$ cat src/rtl/mips_pipe_pkg.sv
// Shared types and constants for the MIPS pipeline hazard scoreboard.
// Optional feature macro: MIPS_PIPE_FWD_EN (operand forwarding).
package mips_pipe_pkg;

  // Widest register number the entry type can hold; narrower RW zero-extends.
  localparam int unsigned RW_MAX   = 8;
  localparam int unsigned REG_ZERO = 0;

  // Forward-select encoding: 0 = register file, k+1 = result held in entry k.
  localparam int unsigned FWD_RF   = 0;

  typedef struct packed {
    logic              valid;
    logic              we;
    logic              load;
    logic [RW_MAX-1:0] dst;
  } sb_entry_t;

  localparam sb_entry_t SB_BUBBLE = '0;

  function automatic int unsigned fsw_of(input int unsigned depth);
    return $clog2(depth + 1);
  endfunction

  function automatic int unsigned fwd_sel_of(input int unsigned k);
    return k + 1;
  endfunction

endpackage

$ cat src/rtl/pipe_scoreboard_if.sv
// ID-stage <-> scoreboard signal bundle.
// master: pipeline/ID side, slave: scoreboard.
interface pipe_scoreboard_if #(
  parameter int unsigned RW  = 5,
  parameter int unsigned SCW = 16,
  parameter int unsigned FSW = 2
);
  logic          id_valid;
  logic [RW-1:0] id_rs;
  logic [RW-1:0] id_rt;
  logic          id_rs_used;
  logic          id_rt_used;
  logic [RW-1:0] id_dst;
  logic          id_we;
  logic          id_load;
  logic          flush;

  logic           stall;
  logic           issue;
  logic [FSW-1:0] fwd_a_sel;
  logic [FSW-1:0] fwd_b_sel;
  logic [SCW-1:0] stall_cnt;

  modport master (
    output id_valid, id_rs, id_rt, id_rs_used, id_rt_used,
           id_dst, id_we, id_load, flush,
    input  stall, issue, fwd_a_sel, fwd_b_sel, stall_cnt
  );

  modport slave (
    input  id_valid, id_rs, id_rt, id_rs_used, id_rt_used,
           id_dst, id_we, id_load, flush,
    output stall, issue, fwd_a_sel, fwd_b_sel, stall_cnt
  );
endinterface

$ cat src/rtl/sb_match_prio.sv
// Priority search of scoreboard entries for one source register.
// Reports the youngest (lowest-index) matching writer and whether it is a load.
module sb_match_prio
  import mips_pipe_pkg::*;
#(
  parameter int unsigned RW    = 5,
  parameter int unsigned DEPTH = 3,
  parameter int unsigned FSW   = 2
) (
  input  sb_entry_t [DEPTH-1:0] entries,
  input  logic [RW-1:0]         src,
  input  logic                  src_used,
  output logic                  hit,
  output logic [FSW-1:0]        k,
  output logic                  is_load
);

  logic [DEPTH-1:0] match;

  // Per-entry match; register zero never creates a dependency.
  always_comb begin
    match = '0;
    for (int unsigned i = 0; i < DEPTH; i++) begin
      match[i] = entries[i].valid && entries[i].we &&
                 (entries[i].dst == RW_MAX'(src)) &&
                 (src != RW'(REG_ZERO)) && src_used;
    end
  end

  // Lowest matching index wins; older writers of the same register are shadowed.
  always_comb begin
    hit     = 1'b0;
    k       = '0;
    is_load = 1'b0;
    for (int unsigned i = 0; i < DEPTH; i++) begin
      if (match[i] && !hit) begin
        hit     = 1'b1;
        k       = FSW'(i);
        is_load = entries[i].load;
      end
    end
  end

endmodule

$ cat src/rtl/pipe_scoreboard.sv
// Hazard/forwarding scoreboard for the 5-stage MIPS pipeline.
// Tracks destinations of in-flight instructions (entry 0 = EX .. DEPTH-1 = WB),
// decides stall/issue for the ID instruction and drives EX operand selects.
// Optional feature macro: MIPS_PIPE_FWD_EN (forwarding; only load-use stalls).
module pipe_scoreboard
  import mips_pipe_pkg::*;
#(
  parameter int unsigned RW         = 5,
  parameter int unsigned DEPTH      = 3,
  parameter int unsigned LOAD_LAT   = 1,
  parameter int unsigned FLUSH_KILL = 1,
  parameter int unsigned SCW        = 16
) (
  input  logic             clk,
  input  logic             rst,
  pipe_scoreboard_if.slave sb
);

  localparam int unsigned FSW = fsw_of(DEPTH);

`ifdef MIPS_PIPE_FWD_EN
  localparam bit FWD_EN = 1'b1;
`else
  localparam bit FWD_EN = 1'b0;
`endif

  sb_entry_t [DEPTH-1:0] ent;
  sb_entry_t             id_entry;

  logic           hit_a, hit_b;
  logic           ld_a, ld_b;
  logic [FSW-1:0] k_a, k_b;
  logic           haz_a, haz_b, hazard;

  sb_match_prio #(.RW(RW), .DEPTH(DEPTH), .FSW(FSW)) u_match_a (
    .entries  (ent),
    .src      (sb.id_rs),
    .src_used (sb.id_rs_used),
    .hit      (hit_a),
    .k        (k_a),
    .is_load  (ld_a)
  );

  sb_match_prio #(.RW(RW), .DEPTH(DEPTH), .FSW(FSW)) u_match_b (
    .entries  (ent),
    .src      (sb.id_rt),
    .src_used (sb.id_rt_used),
    .hit      (hit_b),
    .k        (k_b),
    .is_load  (ld_b)
  );

  // Hazard and operand select: with forwarding only a load still short of its
  // data blocks; without it any in-flight writer blocks until it retires.
  always_comb begin
    if (FWD_EN) begin
      haz_a        = hit_a && ld_a && (32'(k_a) < LOAD_LAT);
      haz_b        = hit_b && ld_b && (32'(k_b) < LOAD_LAT);
      sb.fwd_a_sel = hit_a ? FSW'(fwd_sel_of(32'(k_a))) : FSW'(FWD_RF);
      sb.fwd_b_sel = hit_b ? FSW'(fwd_sel_of(32'(k_b))) : FSW'(FWD_RF);
    end else begin
      haz_a        = hit_a;
      haz_b        = hit_b;
      sb.fwd_a_sel = FSW'(FWD_RF);
      sb.fwd_b_sel = FSW'(FWD_RF);
    end
    hazard = haz_a || haz_b;
  end

  // Flush outranks stall: a killed ID instruction neither waits nor issues.
  always_comb begin
    sb.stall = sb.id_valid && hazard && !sb.flush;
    sb.issue = sb.id_valid && !hazard && !sb.flush;
  end

  // Entry image of the ID instruction, zero-extended to the stored width.
  always_comb begin
    id_entry       = SB_BUBBLE;
    id_entry.valid = 1'b1;
    id_entry.we    = sb.id_we;
    id_entry.load  = sb.id_load;
    id_entry.dst   = RW_MAX'(sb.id_dst);
  end

  // Entry shift register; younger entries are killed on flush as they advance.
  always_ff @(posedge clk) begin
    if (rst) begin
      ent <= '0;
    end else begin
      for (int unsigned i = 1; i < DEPTH; i++) begin
        ent[i] <= ent[i-1];
        if (sb.flush && ((i - 1) < FLUSH_KILL)) begin
          ent[i].valid <= 1'b0;
        end
      end
      ent[0] <= sb.issue ? id_entry : SB_BUBBLE;
    end
  end

  // Saturating stall-cycle counter.
  always_ff @(posedge clk) begin
    if (rst) begin
      sb.stall_cnt <= '0;
    end else if (sb.stall && (sb.stall_cnt != '1)) begin
      sb.stall_cnt <= sb.stall_cnt + 1'b1;
    end
  end

endmodule

$ cat src/flat_wrapper.sv
// flat-port wrapper written by rule: the top's interface ports become plain ports
module pipe_scoreboard_flat import mips_pipe_pkg::*;
#(
  parameter int unsigned RW         = 5,
  parameter int unsigned DEPTH      = 3,
  parameter int unsigned LOAD_LAT   = 1,
  parameter int unsigned FLUSH_KILL = 1,
  parameter int unsigned SCW        = 16
)
  (clk, rst, sb_id_valid, sb_id_rs, sb_id_rt, sb_id_rs_used, sb_id_rt_used, sb_id_dst, sb_id_we, sb_id_load, sb_flush, sb_stall, sb_issue, sb_fwd_a_sel, sb_fwd_b_sel, sb_stall_cnt);
  pipe_scoreboard_if #(.RW(RW), .SCW(SCW), .FSW((fsw_of(DEPTH)))) sb_i ();
  input  logic clk;
  input  logic rst;
  input wire logic [$bits(sb_i.id_valid)-1:0] sb_id_valid;
  input wire logic [$bits(sb_i.id_rs)-1:0] sb_id_rs;
  input wire logic [$bits(sb_i.id_rt)-1:0] sb_id_rt;
  input wire logic [$bits(sb_i.id_rs_used)-1:0] sb_id_rs_used;
  input wire logic [$bits(sb_i.id_rt_used)-1:0] sb_id_rt_used;
  input wire logic [$bits(sb_i.id_dst)-1:0] sb_id_dst;
  input wire logic [$bits(sb_i.id_we)-1:0] sb_id_we;
  input wire logic [$bits(sb_i.id_load)-1:0] sb_id_load;
  input wire logic [$bits(sb_i.flush)-1:0] sb_flush;
  output wire logic [$bits(sb_i.stall)-1:0] sb_stall;
  output wire logic [$bits(sb_i.issue)-1:0] sb_issue;
  output wire logic [$bits(sb_i.fwd_a_sel)-1:0] sb_fwd_a_sel;
  output wire logic [$bits(sb_i.fwd_b_sel)-1:0] sb_fwd_b_sel;
  output wire logic [$bits(sb_i.stall_cnt)-1:0] sb_stall_cnt;
  assign sb_i.id_valid = sb_id_valid;
  assign sb_i.id_rs = sb_id_rs;
  assign sb_i.id_rt = sb_id_rt;
  assign sb_i.id_rs_used = sb_id_rs_used;
  assign sb_i.id_rt_used = sb_id_rt_used;
  assign sb_i.id_dst = sb_id_dst;
  assign sb_i.id_we = sb_id_we;
  assign sb_i.id_load = sb_id_load;
  assign sb_i.flush = sb_flush;
  assign sb_stall = sb_i.stall;
  assign sb_issue = sb_i.issue;
  assign sb_fwd_a_sel = sb_i.fwd_a_sel;
  assign sb_fwd_b_sel = sb_i.fwd_b_sel;
  assign sb_stall_cnt = sb_i.stall_cnt;
  pipe_scoreboard #(.RW(RW), .DEPTH(DEPTH), .LOAD_LAT(LOAD_LAT), .FLUSH_KILL(FLUSH_KILL), .SCW(SCW)) u_core (.clk(clk), .rst(rst), .sb(sb_i));
endmodule
$ cat config.mk
export PLATFORM = asap7
export DESIGN_NAME = pipe_scoreboard_flat
export DESIGN_NICKNAME = d
export VERILOG_FILES = /design/src/rtl/mips_pipe_pkg.sv /design/src/rtl/pipe_scoreboard_if.sv /design/src/rtl/sb_match_prio.sv /design/src/rtl/pipe_scoreboard.sv /design/src/flat_wrapper.sv
export SDC_FILE = /design/constraint.sdc
export NUM_CORES = 1
export LEC_CHECK = 0
export BUFFER_PORTS_ARGS = -buffer_cell BUFx2_ASAP7_75t_R
export CAP_MARGIN = 20
export CORE_MARGIN = 1
export CORE_UTILIZATION = 45
export CORNER = TC
export DETAILED_ROUTE_END_ITERATION = 6
export GPL_TIMING_DRIVEN = 0
export MAX_ROUTING_LAYER = M5
export PLACE_DENSITY = 0.69
export RECOVER_POWER = 50
export SYNTH_ARGS = -nofsm -noshare
export SYNTH_HDL_FRONTEND = slang
export SYNTH_SLANG_ARGS = --single-unit
export TNS_END_PERCENT = 5
$ cat constraint.sdc
# times in ps, capacitances in fF
create_clock -name clk -period 1000 [get_ports clk]
set_input_delay 200 -clock clk [delete_from_list [all_inputs] [get_ports clk]]
set_output_delay 200 -clock clk [all_outputs]
set_load 2 [all_outputs]
==> flow_summary_export.csv, run 1 <==
group,metric,value,unit
outcome,status,"completed",
logic_synthesis,synth_seq_cells,37,
power_and_ir_drop,power,0.0000824,W
worst_setup_path,required,800,ps
power_and_ir_drop,irDropWorstVdd,0.000592,V
logic_synthesis,syn_area_per_cell,0.138,um2
floorplanning,rows,29,
drt,wire_per_inst,1.61,um
drt,topRoutingLayerUsed,"M5",
layout,drive_gt1_share,44.1,%
global_routing,overflow,0,
drt,drtAntennaViolNets,0,
logic_synthesis,synth_top_cell_by_area,"DFFHQNx1",
worst_setup_path,start_kind,"input pin",
cts,clk_pin_slew,37,ps
drt,dr.pass1.iters,2,
cts,cts_max_level,2,
timing,setup_viol,0,
power_and_ir_drop,p_int,0.0000634,W
logic_synthesis,synthCells,207,
worst_setup_path,rr_worst_depth,8,
timing,timing.final.crit_share,66.4,%
worst_setup_path,worstPathCellList,"BUFx2 > XNOR2x2 > OR4x1 > OR4x1 > NAND3x1 > AOI22x1 > BUFx3 > AND3x1 > BUFx2",
floorplanning,core-area,62.2,um2
floorplanning,die_w,9.98,um
drt,viasPerCell,6.18,
logic_synthesis,seq_area_frac_synth,37.7,%
worst_setup_path,cp-end-kind,"output pin",
floorplanning,dieArea,99.5,um2
logic_synthesis,synth_top_area_share,37.7,%
timing,fin_skew,5.72,ps
drt,wl,505,um
power_and_ir_drop,pwr-share-clk,35.2,%
global_routing,grt_start_max_net_pins,12,
floorplanning,fp.dieH,9.98,um
power_and_ir_drop,p_sw_share,23.0,%
timing,worstMarginPinSlew,59.1,ps
cts,clock_sinks,37,
power_and_ir_drop,switchingPower,0.0000190,W
placed_design,dpl_worst_slack,336,ps
timing,timing.final.max_slew_violations,0,
worst_setup_path,slowest_delay,48,ps
drt,dr.first_iter.drc_count,47,
worst_setup_path,worst_path_max_delay_cell,"OR4x1",
cts,cts_buffers,5,
worst_hold_path,worstHoldPathCells,1,
worst_setup_path,cp.arrival,464,ps
drt,routed-wl-m4,42,um
cts,cts_buffer_depth,2,
logic_synthesis,synth.distinct_cells,35,
worst_setup_path,worst-path-max-fanout,10,
timing,tns,0,ps
power_and_ir_drop,cellLeakagePower,29.2,nW
flow_run,cap_violations,0,
timing,relSlewSlack,81.5,%
cts,cts_resized,0,
placed_design,globalplace.congestion,0.537,
layout,diodes,0,
placed_design,dp_hpwl,395,um
timing,setup_ws,336,ps
cts,holdBufCountCts,0,
drt,wl_m2,212,um
timing,period_minus_slack,664,ps
power_and_ir_drop,power_density,2420,nW/um2
layout,final_nets,278,
cts,cts_tree,"built",
layout,areaGrowthSynthToFinish,19.0,%
floorplanning,pin_count,45,
global_routing,grt_util_all_layers,8.35,%
timing,rsz0062_at_grt,"no",
global_routing,grt_pass1_wl,795,um
logic_synthesis,ys_warn_count,1,
cts,cts_setup_buffers,0,
worst_setup_path,path_class,"input pin to output pin",
timing,clock.fmax,1510,MHz
timing,whs,52.3,ps
logic_synthesis,synth.area.top_cells,"DFFHQNx1, XNOR2x2, XOR2x2, NOR2x1, OA211x2",
cts,cts_root_buffer,"BUFx2",
drt,vias,1939,
placed_design,portBuffers,38,
floorplanning,start_util,46.0,%
power_and_ir_drop,p_seq_share,54.0,%
logic_synthesis,synth_area,28.6,um2
layout,n_fill_cell,368,
global_routing,grt_pass1_vias,1765,
drt,wl_m3,220,um
power_and_ir_drop,combPwrFrac,10.8,%
cts,clock_latency,54,ps
worst_hold_path,hp-class,"flop to flop",
timing,hold_viol,0,
drt,remaining_drc_errors,0,
-- layer usage --
layer  up-vias  GRT usage [%]
M7           -              -
M2        1008           14.4
M5           0           2.66
M1         795              -
M4          33           2.88
M6           0              -
M3         103           11.6
-- critical path, delay by kind of cell --
kind / cells / cell delay (ps)
AO/OA/AOI/OAI: 1 / 16
XOR/XNOR: 1 / 38
buffers and inverters: 3 / 75
AND/OR/NAND/NOR: 4 / 132
-- power by group through the flow --
stage | combinational [W] | clock, W | sequential [W]
6_report | 0.00000892 | 0.0000290 | 0.0000445
5_1_grt | 0.00000930 | 0.0000308 | 0.0000445
4_1_cts | 0.00000894 | 0.0000292 | 0.0000445
3_5_place_dp | 0.00000894 | 0 | 0.0000464
3_3_place_gp | 0.00000889 | 0 | 0.0000464
2_1_floorplan | 0.00000608 | 0 | 0.0000464
-- final timing paths --
check                                            from                              endpoint  slack, ps
setup reg to reg  u_core.sb.stall_cnt[0]$_SDFFE_PP0P_  u_core.sb.stall_cnt[10]$_SDFFE_PP0P_        632
setup / recovery                          sb_id_rt[4]                              sb_issue        336
hold reg to reg             u_core.ent[21]$_SDFF_PP0_             u_core.ent[32]$_SDFF_PP0_         52
hold / removal              u_core.ent[21]$_SDFF_PP0_             u_core.ent[32]$_SDFF_PP0_         52
-- cells in the mapped netlist --
| master | n |
|---|---|
| AOI211x1 | 1 |
| XOR2x2 | 12 |
| AOI221x1 | 1 |
| XNOR2x2 | 16 |
| AND3x1 | 6 |
| TIELOx1 | 1 |
| BUFx2 | 9 |
| AND2x2 | 9 |
| NOR2x1 | 20 |
| AO31x2 | 2 |
| NOR3x1 | 1 |
| AOI22x1 | 1 |
| BUFx6f | 1 |
| DFFHQNx1 | 37 |
| AND5x1 | 1 |
| NAND2x2 | 1 |
| OA21x2 | 2 |
| OR5x1 | 6 |
| OR3x1 | 7 |
| NAND2x1 | 5 |
| AND3x2 | 1 |
| XNOR2x1 | 1 |
| INVx1 | 21 |
| AND2x4 | 1 |
| OR4x2 | 1 |
| AND4x1 | 5 |
| BUFx3 | 1 |
| OR2x2 | 3 |
| AO32x1 | 2 |
| NAND3x1 | 1 |
| OR4x1 | 9 |
| AO21x1 | 5 |
| OAI21x1 | 8 |
| OA211x2 | 8 |
| AO22x1 | 1 |
-- logic make-up after synthesis --
group	Yosys count	share of synthesized area (%)
xor gates and xnor gates	29	16.3
AOI/OAI and AO/OA	31	13.5
DFF	37	37.7
and+or+nand+nor	77	26.0
buffers and inverters	32	6.32
other	1	0.153
-- area by class of cell --
| type | count | area (um2) | share of cell area, % |
|---|---|---|---|
| Inverter | 21 | 0.919 | 2.70 |
| Clock buffer | 8 | 0.846 | 2.48 |
| Buffer | 11 | 0.889 | 2.61 |
| Multi-Input combinational cell | 137 | 16.0 | 46.9 |
| Tap cell | 58 | 1.69 | 4.97 |
| Tie cell | 4 | 0.175 | 0.514 |
| Sequential cell | 37 | 10.8 | 31.7 |
| Timing Repair Buffer | 38 | 2.77 | 8.13 |
-- sequential cells by signal, summed over array words and instances, names as in the netlist --
register,flops
u_core.sb.stall_cnt,16
u_core.ent,21
-- placed cells by master, fill, tap and decap left out, types with 6 or more instances in the layout --
master    synthesis  routed
AND2x2            9       9
AND3x1            6       6
BUFx2             9      53
DFFHQNx1         37      37
INVx1            21      21
NOR2x1           20      20
OA211x2           8       8
OAI21x1           8       8
OR3x1             7       7
OR4x1             9       9
OR5x1             6       6
XNOR2x2          16      16
XOR2x2           12      12
-- per-stage QoR --
| step | utilization [%] | cells | instance area [um2] |
|---|---|---|---|
| global placement | 53.4 | 306 | 33.2 |
| floorplan | - | 210 | 28.8 |
| global route | 54.8 | 314 | 34.1 |
| finish | 54.8 | 314 | 34.1 |
| CTS | 54.8 | 314 | 34.1 |
| detailed placement | 53.4 | 306 | 33.2 |
(Power assumes the default switching activity.)
==> run 2: changes to the inputs <==
ABC_AREA = 1   (was unset)
PLACE_DENSITY = 0.67   (was 0.69)
clock period = 672 ps   (was 1000 ps; I/O delays follow)
==> run 2 against run 1 <==
Effect of this change:
- worst setup slack got worse by 190 ps
- critical endpoint is now sb_stall
- critical path depth increased by 1
- register-to-register slack got worse by 290 ps
- global-route usage increased by 0.13 points
- clock power increased by 97%
- cell area increased by 35%
- total power increased by 73%
- synthesized cell count increased by 48%
- clock skew about the same
- via count increased by 27%
- sequential cell count unchanged
- final cell count increased by 33%
==> flow_summary_export.csv, run 2 <==
group,metric,value,unit
floorplanning,die_w,11.5,um
floorplanning,dieArea,132,um2
placed_design,dp_hpwl,550,um
drt,dr.first_iter.drc_count,48,
layout,largest_register_ffs,21,
worst_setup_path,start_kind,"input pin",
placed_design,portBuffers,31,
global_routing,grt_pass1_vias,2456,
timing,clock.fmax,1890,MHz
logic_synthesis,ys_warn_count,1,
drt,drtAntennaViolNets,0,
cts,clk_pin_slew,37,ps
drt,dr.pass1.iters,5,
logic_synthesis,synth_seq_cells,37,
layout,multi_input_area,25.8,um2
layout,final_nets,371,
power_and_ir_drop,irDropWorstVdd,0.00128,V
global_routing,overflow,0,
logic_synthesis,yosys-top-cells-count,"NOR2x1, DFFHQNx1, INVx1, XOR2x2",
worst_setup_path,required,538,ps
timing,fin_skew,5.70,ps
cts,clock_latency,54,ps
floorplanning,start_util,46.7,%
floorplanning,rows,34,
logic_synthesis,synth_comb_area_leader,"simple AND/OR/NAND/NOR gates",
timing,worstMarginPinSlew,67.2,ps
logic_synthesis,synth_top_area_share,26.6,%
cts,cts_buffer_depth,2,
worst_setup_path,reg2reg_from,"u_core.ent[1]$_SDFF_PP0_",
layout,largest_register,"u_core.ent",
logic_synthesis,synth-compound-area-share,11.9,%
floorplanning,fp.dieH,11.5,um
layout,mostFrequentLayoutCells,"NOR2x1, BUFx2, DFFHQNx1",
logic_synthesis,synth.distinct_cells,31,
cts,cts_tree,"built",
layout,areaGrowthSynthToFinish,13.5,%
cts,holdBufCountCts,0,
power_and_ir_drop,power_density,3100,nW/um2
timing,rsz0062_at_grt,"no",
timing,setup_viol,0,
cts,cts_buffers,5,
placed_design,dpl_worst_slack,167,ps
timing,tns,0,ps
timing,period_minus_slack,529,ps
global_routing,grt_pass1_wl,1120,um
drt,wl,668,um
cts,cts_root_buffer,"BUFx2",
worst_setup_path,worst-path-max-fanout,10,
placed_design,dp.cells,409,
layout,reg_top3,"u_core.ent: 21 flops, u_core.sb.stall_cnt: 16 flops",
worst_hold_path,hp-start,"u_core.sb.stall_cnt[15]$_SDFFE_PP0P_",
timing,hold_viol,0,
logic_synthesis,synthCells,307,
power_and_ir_drop,power,0.000143,W
logic_synthesis,synthAdderAreaFrac,0,%
cts,cts_setup_buffers,0,
layout,final_common_cell,"NOR2x1",
logic_synthesis,synth.area.top_cells,"DFFHQNx1, XOR2x2, NOR2x1, NAND3x1, OAI21x1",
layout,instances_no_fill,417,
timing,timing.final.max_slew_violations,0,
timing,relSlewSlack,79.0,%
flow_run,cap_violations,0,
outcome,status,"completed",
logic_synthesis,synth_top_cell_by_area,"DFFHQNx1",
logic_synthesis,seq_area_frac_synth,26.6,%
cts,clock_sinks,37,
layout,n_fill_cell,469,
drt,wire_per_inst,1.60,um
power_and_ir_drop,cellLeakagePower,38.6,nW
worst_setup_path,path_class,"input pin to output pin",
worst_setup_path,cp.arrival,395,ps
global_routing,grt_start_max_net_pins,13,
logic_synthesis,synth_flop_cell,"DFFHQNx1",
logic_synthesis,synth_area,40.5,um2
drt,viasPerCell,5.93,
layout,post-route-util,53.0,%
global_routing,grt_util_all_layers,8.47,%
layout,regArea,10.8,um2
drt,remaining_drc_errors,0,
floorplanning,pin_count,45,
logic_synthesis,yosysMostFrequentCell,"NOR2x1",
timing,setup_ws,143,ps
floorplanning,core-area,86.8,um2
worst_hold_path,hp-class,"flop to flop",
logic_synthesis,synth_xor_area_share,15.4,%
cts,cts_resized,0,
logic_synthesis,synthArstFlopShare,0,%
timing,timing.final.crit_share,78.7,%
worst_setup_path,cp-end-kind,"output pin",
worst_setup_path,crit_path_start,"sb_id_rs[4]",
layout,diodes,0,
cts,cts_max_level,2,
logic_synthesis,yosys.area_share.simple,36.3,%
layout,drive_gt1_share,33.2,%
drt,vias,2471,
logic_synthesis,syn_area_per_cell,0.132,um2
placed_design,globalplace.congestion,0.581,
run 2: cell types whose count changed in the layout (fill, tap and decap cells not counted), sizes merged, moves of 5 or more:
cell and delta:
NOR2 +29, NAND3 +23, NAND2 +21, AOI21 +18, XOR2 +16, INV +14
OAI21 +14, OR4 -9, OA211 -8, NOR3 +7, OR5 -6, XNOR2 -6
AND2 -5, AND5 +5
run 2: logic make-up after synthesis:
group	count (synthesis)
and+or+nand+nor	132
buffers and inverters	56
AOI/OAI and AO/OA	42
xor gates and xnor gates	39
DFF	37
other	1
run 2: where the power goes:
part | leakage (nW) | internal [W] | total, W | switching (W)
logic | 28.8 | 0.00000942 | 0.0000192 | 0.00000975
registers | 8.12 | 0.0000654 | 0.0000662 | 0.000000864
clock network | 1.67 | 0.0000347 | 0.0000572 | 0.0000225
total | 38.6 | 0.000109 | 0.000143 | 0.0000332
run 2: metrics by stage:
step | area, um2 | hold WS [ps]
4_1_cts | 46.1 | 53.9
2_1_floorplan | 40.7 | 52.0
5_1_grt | 46.0 | 55.7
6_report | 46.0 | 54.1
3_5_place_dp | 44.9 | 54.4
3_3_place_gp | 44.9 | 53.7
run 2: cell type report:
| cell class | instances | share of cell area (%) |
|---|---|---|
| Tap cell | 68 | 4.31 |
| Sequential cell | 37 | 23.5 |
| Timing Repair Buffer | 31 | 4.91 |
| Inverter | 35 | 3.36 |
| Multi-Input combinational cell | 213 | 56.1 |
| Tie cell | 4 | 0.380 |
| Clock buffer | 8 | 2.63 |
| Buffer | 21 | 4.85 |
run 2: worst paths after layout:
path	endpoint	slack, ps	cells after the start
worst min register to register	u_core.sb.stall_cnt[15]$_SDFFE_PP0P_	54	1
worst min-delay path	u_core.sb.stall_cnt[15]$_SDFFE_PP0P_	54	1
worst max register to register	u_core.sb.stall_cnt[7]$_SDFFE_PP0P_	343	11
worst max-delay path	sb_stall	143	10
run 2: layer usage:
| layer | wire (um) | global-route usage (%) | up-vias | share of wire [%] |
|---|---|---|---|---|
| M4 | 33 | 2.25 | 29 | 4.9 |
| M5 | 25 | 2.11 | 0 | 3.7 |
| M1 | - | - | 1044 | - |
| M2 | 298 | 14.8 | 1312 | 45 |
| M7 | 0 | - | - | 0 |
| M3 | 309 | 12.6 | 86 | 46 |
| M6 | 0 | - | 0 | 0 |
run 2: critical path: stages:
cell and delay, ps:
BUFx2 28, AND2x2 29, NOR3x1 18, NAND3x1 19, NAND2x1 12, OAI21x1 29, AOI21x1 17, BUFx2 42
BUFx12f 34, BUFx2 24
==> run 3: changes to the inputs <==
PLACE_DENSITY = 0.69   (was 0.67)
clock period = 480 ps   (was 672 ps; I/O delays follow)
==> run 3 against run 2 <==
Effect of this change:
- routed wire length up 0.15%
- clock skew fell by 0.70 ps
- via count decreased by 0.69%
- sequential cell count unchanged
- cell area down 1.2%
- critical path depth unchanged
- count of clock-buffer cells in the layout stayed put
==> flow_summary_export.csv, run 3 (synthesized netlist as in run 2, its figures left out) <==
group,metric,value,unit
drt,vias,2454,
drt,drtAntennaViolNets,0,
cts,holdBufCountCts,0,
floorplanning,dieArea,132,um2
global_routing,overflow,0,
timing,setup_ws,36.5,ps
cts,cts_resized,0,
layout,final_nets,371,
global_routing,grt_pass1_wl,1110,um
power_and_ir_drop,power,0.000166,W
timing,setup_viol,0,
cts,cts_max_level,2,
worst_setup_path,cp-end-kind,"output pin",
cts,clock_sinks,37,
drt,wire_per_inst,1.60,um
layout,largest_register_ffs,21,
global_routing,grt_start_max_net_pins,11,
placed_design,portBuffers,31,
layout,multi_input_area,25.8,um2
floorplanning,core-area,86.8,um2
layout,mostFrequentLayoutCells,"NOR2x1, BUFx2, DFFHQNx1",
power_and_ir_drop,cellLeakagePower,37.7,nW
timing,tns,0,ps
layout,n_fill_cell,478,
outcome,status,"completed",
cts,cts_buffers,5,
cts,clk_pin_slew,34,ps
timing,rsz0062_at_grt,"no",
placed_design,placed_area,44.9,um2
placed_design,dpl_worst_slack,49.4,ps
timing,fin_skew,5.00,ps
worst_hold_path,hp-class,"flop to flop",
floorplanning,fp.dieH,11.5,um
worst_setup_path,required,384,ps
worst_setup_path,worst-path-max-fanout,10,
flow_run,cap_violations,0,
placed_design,globalplace.congestion,0.573,
layout,drive_gt1_share,33.2,%
global_routing,grt_pass1_vias,2424,
timing,worstMarginPinSlew,67.9,ps
global_routing,grt_util_all_layers,8.43,%
timing,hold_viol,0,
worst_setup_path,start_kind,"flop",
floorplanning,die_w,11.5,um
layout,design_area,45.5,um2
floorplanning,start_util,46.7,%
layout,regArea,10.8,um2
cts,cts_root_buffer,"BUFx2",
layout,areaGrowthSynthToFinish,12.2,%
cts,cts_setup_buffers,0,
power_and_ir_drop,irDropWorstVdd,0.00112,V
drt,wl,669,um
worst_setup_path,cp.arrival,348,ps
cts,clock_latency,53,ps
timing,timing.final.max_slew_violations,0,
floorplanning,rows,34,
cts,cts_tree,"built",
layout,final_common_cell,"NOR2x1",
power_and_ir_drop,power_density,3650,nW/um2
layout,diodes,0,
timing,timing.final.crit_share,92.4,%
drt,remaining_drc_errors,0,
drt,dr.first_iter.drc_count,24,
layout,reg_top3,"u_core.ent: 21 flops, u_core.sb.stall_cnt: 16 flops",
drt,dr.pass1.iters,4,
layout,largest_register,"u_core.ent",
placed_design,dp_hpwl,547,um
timing,period_minus_slack,444,ps
floorplanning,pin_count,45,
cts,cts_buffer_depth,2,
worst_setup_path,path_class,"flop to output pin",
drt,viasPerCell,5.88,
timing,relSlewSlack,78.8,%
timing,clock.fmax,2250,MHz
[run 3: final timing paths]
path,cells after the start,startpoint,slack (ps),end
setup / recovery,10,u_core.ent[14]$_SDFF_PP0_,36,sb_stall
hold / removal,1,u_core.sb.stall_cnt[15]$_SDFFE_PP0P_,52,u_core.sb.stall_cnt[15]$_SDFFE_PP0P_
setup reg to reg,9,u_core.sb.stall_cnt[0]$_SDFFE_PP0P_,161,u_core.sb.stall_cnt[12]$_SDFFE_PP0P_
hold reg to reg,1,u_core.sb.stall_cnt[15]$_SDFFE_PP0P_,52,u_core.sb.stall_cnt[15]$_SDFFE_PP0P_
[run 3: metrics by stage]
stage	util, %	hold slack (ps)	cells
global route	52.4	54.5	417
detailed placement	51.8	53.6	409
floorplan	-	52.0	310
CTS	52.4	52.7	417
finish	52.4	52.4	417
global placement	51.8	53.2	409
[run 3: area by class of cell]
class | instances | area share, %
Tie cell | 4 | 0.385
Timing Repair Buffer | 31 | 4.97
Multi-Input combinational cell | 213 | 56.8
Sequential cell | 37 | 23.7
Buffer | 21 | 5.10
Clock buffer | 8 | 1.28
Tap cell | 68 | 4.36
Inverter | 35 | 3.40
[run 3: worst max-delay path, cell delays in order (launching register included)]
cell and delay (ps):
DFFHQNx1 55, BUFx3 28, XNOR2x2 34, NOR2x2 14
NAND3x1 20, NAND2x1 12, OAI21x1 29, AOI21x1 21
BUFx6f 29, BUFx12f 24, BUFx2 25
[run 3: metal layers]
metal,wire (um),vias to the layer above,track usage [%]
M1,-,1045,-
M2,308,1309,14.9
M3,315,70,12.9
M4,23,30,1.68
M5,22,0,1.90
M6,0,0,-
M7,0,-,-
[run 3: power breakdown]
group,internal [W],switching (W)
sequential,0.0000916,0.00000119
combinational,0.0000132,0.0000138
clock,0.0000167,0.0000292
total,0.000122,0.0000442
